==> config.mk <==
export PLATFORM = asap7
export DESIGN_NAME = farm_sensor_conditioner
export DESIGN_NICKNAME = d
export VERILOG_FILES = /design/src/rtl/tlc_pkg.sv /design/src/rtl/farm_sensor_conditioner_sync.sv /design/src/rtl/farm_sensor_conditioner.sv
export SDC_FILE = /design/constraint.sdc
export NUM_CORES = 1
export LEC_CHECK = 0
export CORE_MARGIN = 1.5
export CORE_UTILIZATION = 60
export CORNER = TC
export CTS_BUF_LIST = BUFx16f_ASAP7_75t_R
export CTS_CLUSTER_DIAMETER = 30
export DETAILED_ROUTE_END_ITERATION = 7
export DONT_BUFFER_PORTS = 1
export GPL_ROUTABILITY_DRIVEN = 0
export MAX_ROUTING_LAYER = M5
export PLACE_DENSITY = 0.88
export SYNTH_ARGS = -nofsm -noshare
export SYNTH_HDL_FRONTEND = slang
export SYNTH_SLANG_ARGS = --single-unit
==> constraint.sdc <==
# times in ps, capacitances in fF
create_clock -name Clk -period 410 [get_ports Clk]
set_clock_uncertainty 15 [all_clocks]
set_input_delay 82 -clock Clk [delete_from_list [all_inputs] [get_ports Clk]]
set_output_delay 82 -clock Clk [all_outputs]
set_load 5 [all_outputs]
==> src/rtl/tlc_pkg.sv <==
// rtl/tlc_pkg.sv - shared request-state encodings and grant counter width for the traffic controller
package tlc_pkg;

  // Farm-road request states; the encoding is visible on the debug header
  typedef enum logic [1:0] {
    IDLE    = 2'b00,
    QUALIFY = 2'b01,
    PENDING = 2'b10,
    SERVICE = 2'b11
  } req_state_t;

  localparam int GRANT_W = 8;
  localparam logic [GRANT_W-1:0] GRANT_MAX = '1;

endpackage

==> src/rtl/farm_sensor_conditioner_sync.sv <==
// rtl/farm_sensor_conditioner_sync.sv - two-flop synchronizer for a single asynchronous input
module farm_sensor_conditioner_sync (
  input  logic Clk,
  input  logic Rst,
  input  logic d,
  output logic q
);

  logic meta;

  // Two back-to-back flops give the first stage a full cycle to resolve
  always_ff @(posedge Clk or negedge Rst) begin
    if (!Rst) begin
      meta <= 1'b0;
      q    <= 1'b0;
    end else begin
      meta <= d;
      q    <= meta;
    end
  end

endmodule

==> src/rtl/farm_sensor_conditioner.sv <==
// rtl/farm_sensor_conditioner.sv - debounced farm-road vehicle request with grant counting (optional FARM_SENSOR_STICKY_EN)
import tlc_pkg::*;

module farm_sensor_conditioner #(
  parameter int DEBOUNCE_CYCLES = 5000000
) (
  input  logic               Clk,
  input  logic               Rst,
  input  logic               sensorRaw,
  input  logic               farmGreen,
  output logic               farmRequest,
  output logic [1:0]         reqState,
  output logic [GRANT_W-1:0] grantCount
);

  localparam int CW = $clog2(DEBOUNCE_CYCLES + 1);
  localparam logic [CW-1:0] TERM    = CW'(DEBOUNCE_CYCLES - 1);
  localparam logic [CW-1:0] CNT_MAX = CW'(DEBOUNCE_CYCLES);

  logic          sensorSync;
  req_state_t    state;
  req_state_t    nextState;
  logic [CW-1:0] counter;

  farm_sensor_conditioner_sync u_sync (
    .Clk (Clk),
    .Rst (Rst),
    .d   (sensorRaw),
    .q   (sensorSync)
  );

  // State register
  always_ff @(posedge Clk or negedge Rst) begin
    if (!Rst) begin
      state <= IDLE;
    end else begin
      state <= nextState;
    end
  end

  // Next-state: a sensor drop beats terminal count, a green beats a sensor drop
  always_comb begin
    nextState = state;
    case (state)
      IDLE: begin
        if (sensorSync) nextState = QUALIFY;
      end
      QUALIFY: begin
        if (!sensorSync)          nextState = IDLE;
        else if (counter == TERM) nextState = PENDING;
      end
      PENDING: begin
        if (farmGreen) nextState = SERVICE;
`ifdef FARM_SENSOR_STICKY_EN
        // Request is latched until served
`else
        else if (!sensorSync) nextState = IDLE;
`endif
      end
      SERVICE: begin
        if (!farmGreen) nextState = IDLE;
      end
      default: nextState = IDLE;
    endcase
  end

  // Debounce counter: cleared on entry to qualification, held at its ceiling
  always_ff @(posedge Clk or negedge Rst) begin
    if (!Rst) begin
      counter <= '0;
    end else if (state == IDLE && sensorSync) begin
      counter <= '0;
    end else if (state == QUALIFY && sensorSync && counter != CNT_MAX) begin
      counter <= counter + CW'(1);
    end
  end

  // Saturating count of PENDING->SERVICE grants
  always_ff @(posedge Clk or negedge Rst) begin
    if (!Rst) begin
      grantCount <= '0;
    end else if (state == PENDING && farmGreen && grantCount != GRANT_MAX) begin
      grantCount <= grantCount + GRANT_W'(1);
    end
  end

  // Outputs decode the state register only; QUALIFY->PENDING passes through no PENDING-like code
  always_comb begin
    reqState    = state;
    farmRequest = (state == PENDING);
  end

endmodule
==> qor.csv <==
metric,value,unit
"worst slack, placed",42.7,ps
register clock-pin slew on the reported worst setup and hold paths,10,ps
Setup TNS,0,ps
CP peak stage delay,73,ps
CP Capture Type,flop,
Max-slew headroom,0.728,
fin crit period,370,ps
# diodes,0,
gr usage total,0.0812,
"Req. time, crit path",415,ps
YS warnings,1,
DRC,0,
Die W,9.63,µm
fmax,2700,MHz
Skew-Pair Late Insertion Delay,40,ps
"Period Utilization, post-route",0.902,
Peak VDD IR,2870,µV
H-tree Lvls,2,
DRT iter0 DRCs,23,
number of vias in the routed layout,1792,
WL per Instance,1.64,µm
post-route ant nets,0,
mapped cell area,26.4,µm²
placed cells,259,
Port Buffers,0,
deepest clock path buffer count,2,
nets@finish,222,
Design Power,0.212,mW
crit-path max FO,6,
"Data arrival, critical path",375,ps
Pleak,22.0,nW
post-synthesis sequential area ratio,0.503,
Pins Over Slew Limit,0,
Hold WC Path Type,input pin to async pin,
CP bufs+invs,0,
Final setup viols,0,
Layout fillers,206,
share of post-route cells with drive strength above 1,0.183,
Power Dens Cells,6840,nW/µm²
"Cell Count, Final, Fillers Out",267,
Seq cells post-synth,35,
RSZ-0062 raised after global routing,false,
CTS Root Cell,BUFx16f,
post-synth cell types,22,
CP top delay family,simple AND/OR/NAND/NOR gates,
Final Hold Fails,0,
row cnt,24,
core area,42.7,µm²
Die Span Y,9.63,µm
I/O pins,15,
CTS tree,done,
Syn Area/Cell,0.147,µm²
WHS,4.28,ps
Layout area overhead,17.2,%
area of the multi-input gates,11.8,µm²
critical setup path kind,flop to flop,
grt total ovfl,0,
cts hold-fix bufs,0,
worst setup margin,40.3,ps
"Slowest-stage cell, CP",DFFASRHQNx1,
nature of the critical path startpoint,flop,
global-route wire length before repair,735,µm
starting density of the core,0.618,
status,finished clean,
largest net degree at the start of global routing,36,
Cells after Synth,180,
"Setup Fix Bufs, Post-CTS",0,
sequence of cells on the critical path,"OR4x1, OR5x1, OR4x1, OR5x1, NAND2x1, OA211x2",
register cell area after layout,13.3,µm²
vias per cell,6.71,
die area,92.7,µm²
Initial DRT Pass Iterations,4,
vias in the first global route,1581,
clock sink count,35,
# resized after CTS,0,
Max Cap Viol,0,
dpl hpwl,318,µm
Slew @ Worst Pin,86.9,ps
WL final,437,µm
CTS buffer count,5,
==> cells in the mapped netlist <==
library cell,number,area share
AND2x2,7,0.023
AO21x1,5,0.017
XNOR2x2,5,0.030
OR5x1,5,0.022
OA21x2,3,0.012
OR2x2,8,0.027
OA211x2,3,0.013
AOI21x1,1,0.0044
AND3x2,1,0.0039
NAND2x1,15,0.050
AND5x1,2,0.0088
AND4x1,3,0.012
TIEHIx1,1,0.0017
OAI21x1,8,0.035
AND3x1,17,0.056
NOR2x1,3,0.010
XOR2x2,2,0.012
OR3x1,12,0.040
INVx1,20,0.033
DFFASRHQNx1,35,0.50
OR4x1,18,0.070
BUFx2,6,0.017
==> cells in the final DEF, fill, tap and decap left out, types with 3 or more instances in the layout <==
cell type / instances
DFFASRHQNx1: 35
TIEHIx1: 35
INVx1: 20
OR4x1: 18
AND3x1: 17
NAND2x1: 15
OR3x1: 12
OR2x2: 8
OAI21x1: 8
AND2x2: 7
OR5x1: 5
AO21x1: 5
XNOR2x2: 5
BUFx16f: 5
NOR2x1: 3
OA211x2: 3
AND4x1: 3
OA21x2: 3
BUFx3: 3
==> final timing paths <==
| path | startpoint | to | depth (start not counted) | slack (ps) |
|---|---|---|---|---|
| min reg2reg | u_sync.meta$_DFF_PN0_ | u_sync.q$_DFF_PN0_ | 1 | 33 |
| max reg2reg | counter[0]$_DFFE_PN0P_ | counter[13]$_DFFE_PN0P_ | 6 | 40 |
| min | Rst | counter[19]$_DFFE_PN0P_ | 0 | 4 |
| max in group asynchronous | Rst | u_sync.q$_DFF_PN0_ | 0 | 360 |
| max | counter[0]$_DFFE_PN0P_ | counter[13]$_DFFE_PN0P_ | 6 | 40 |
| min in group Clk | sensorRaw | u_sync.meta$_DFF_PN0_ | 0 | 13 |
==> report_power, final <==
group	switching (mW)	internal, mW	total (mW)	leakage [nW]
Clock	0.0442	0.0870	0.131	2.81
Combinational	0.00910	0.00411	0.0132	13.9
Sequential	0.00285	0.0643	0.0671	5.26
Total	0.0562	0.155	0.212	22.0
==> metal layers <==
metal / vias up / GRT usage / routed length, µm
M1: 669 / - / -
M4: 18 / 0.0185 / 34
M5: 0 / 0.0238 / 18
M6: 0 / - / 0
M2: 991 / 0.143 / 166
M7: - / - / 0
M3: 114 / 0.120 / 218
==> state kept, by name (all words and copies together) (netlist names) <==
name         cells
counter         23
grantCount       8
reqState         2
u_sync.meta      1
u_sync.q         1
==> metrics by stage <==
stage,instance area (µm²),utilization
after detailed placement,29.1,0.681
final,30.9,0.724
after global routing,30.9,0.724
after global placement,29.1,0.681
after CTS,30.9,0.724
after floorplan,27.9,-
==> kinds of logic (layout without fill, tap and decap cells) <==
logic type / Yosys count / in the layout / synth area share
flops: 35 / 35 / 0.503
xor+xnor: 7 / 7 / 0.0426
other cells: 1 / 35 / 0.00166
simple gates: 91 / 91 / 0.322
buf+inv: 26 / 31 / 0.0498
compound gates: 20 / 20 / 0.0813
==> area by class of cell <==
class | count | area share
Clock inverter | 3 | 0.00754
Multi-Input combinational cell | 118 | 0.380
Timing Repair Buffer | 3 | 0.00849
Inverter | 20 | 0.0283
Tie cell | 35 | 0.0495
Sequential cell | 35 | 0.429
Tap cell | 48 | 0.0453
Clock buffer | 5 | 0.0519
Note: power is estimated with default switching activity, not from simulation.
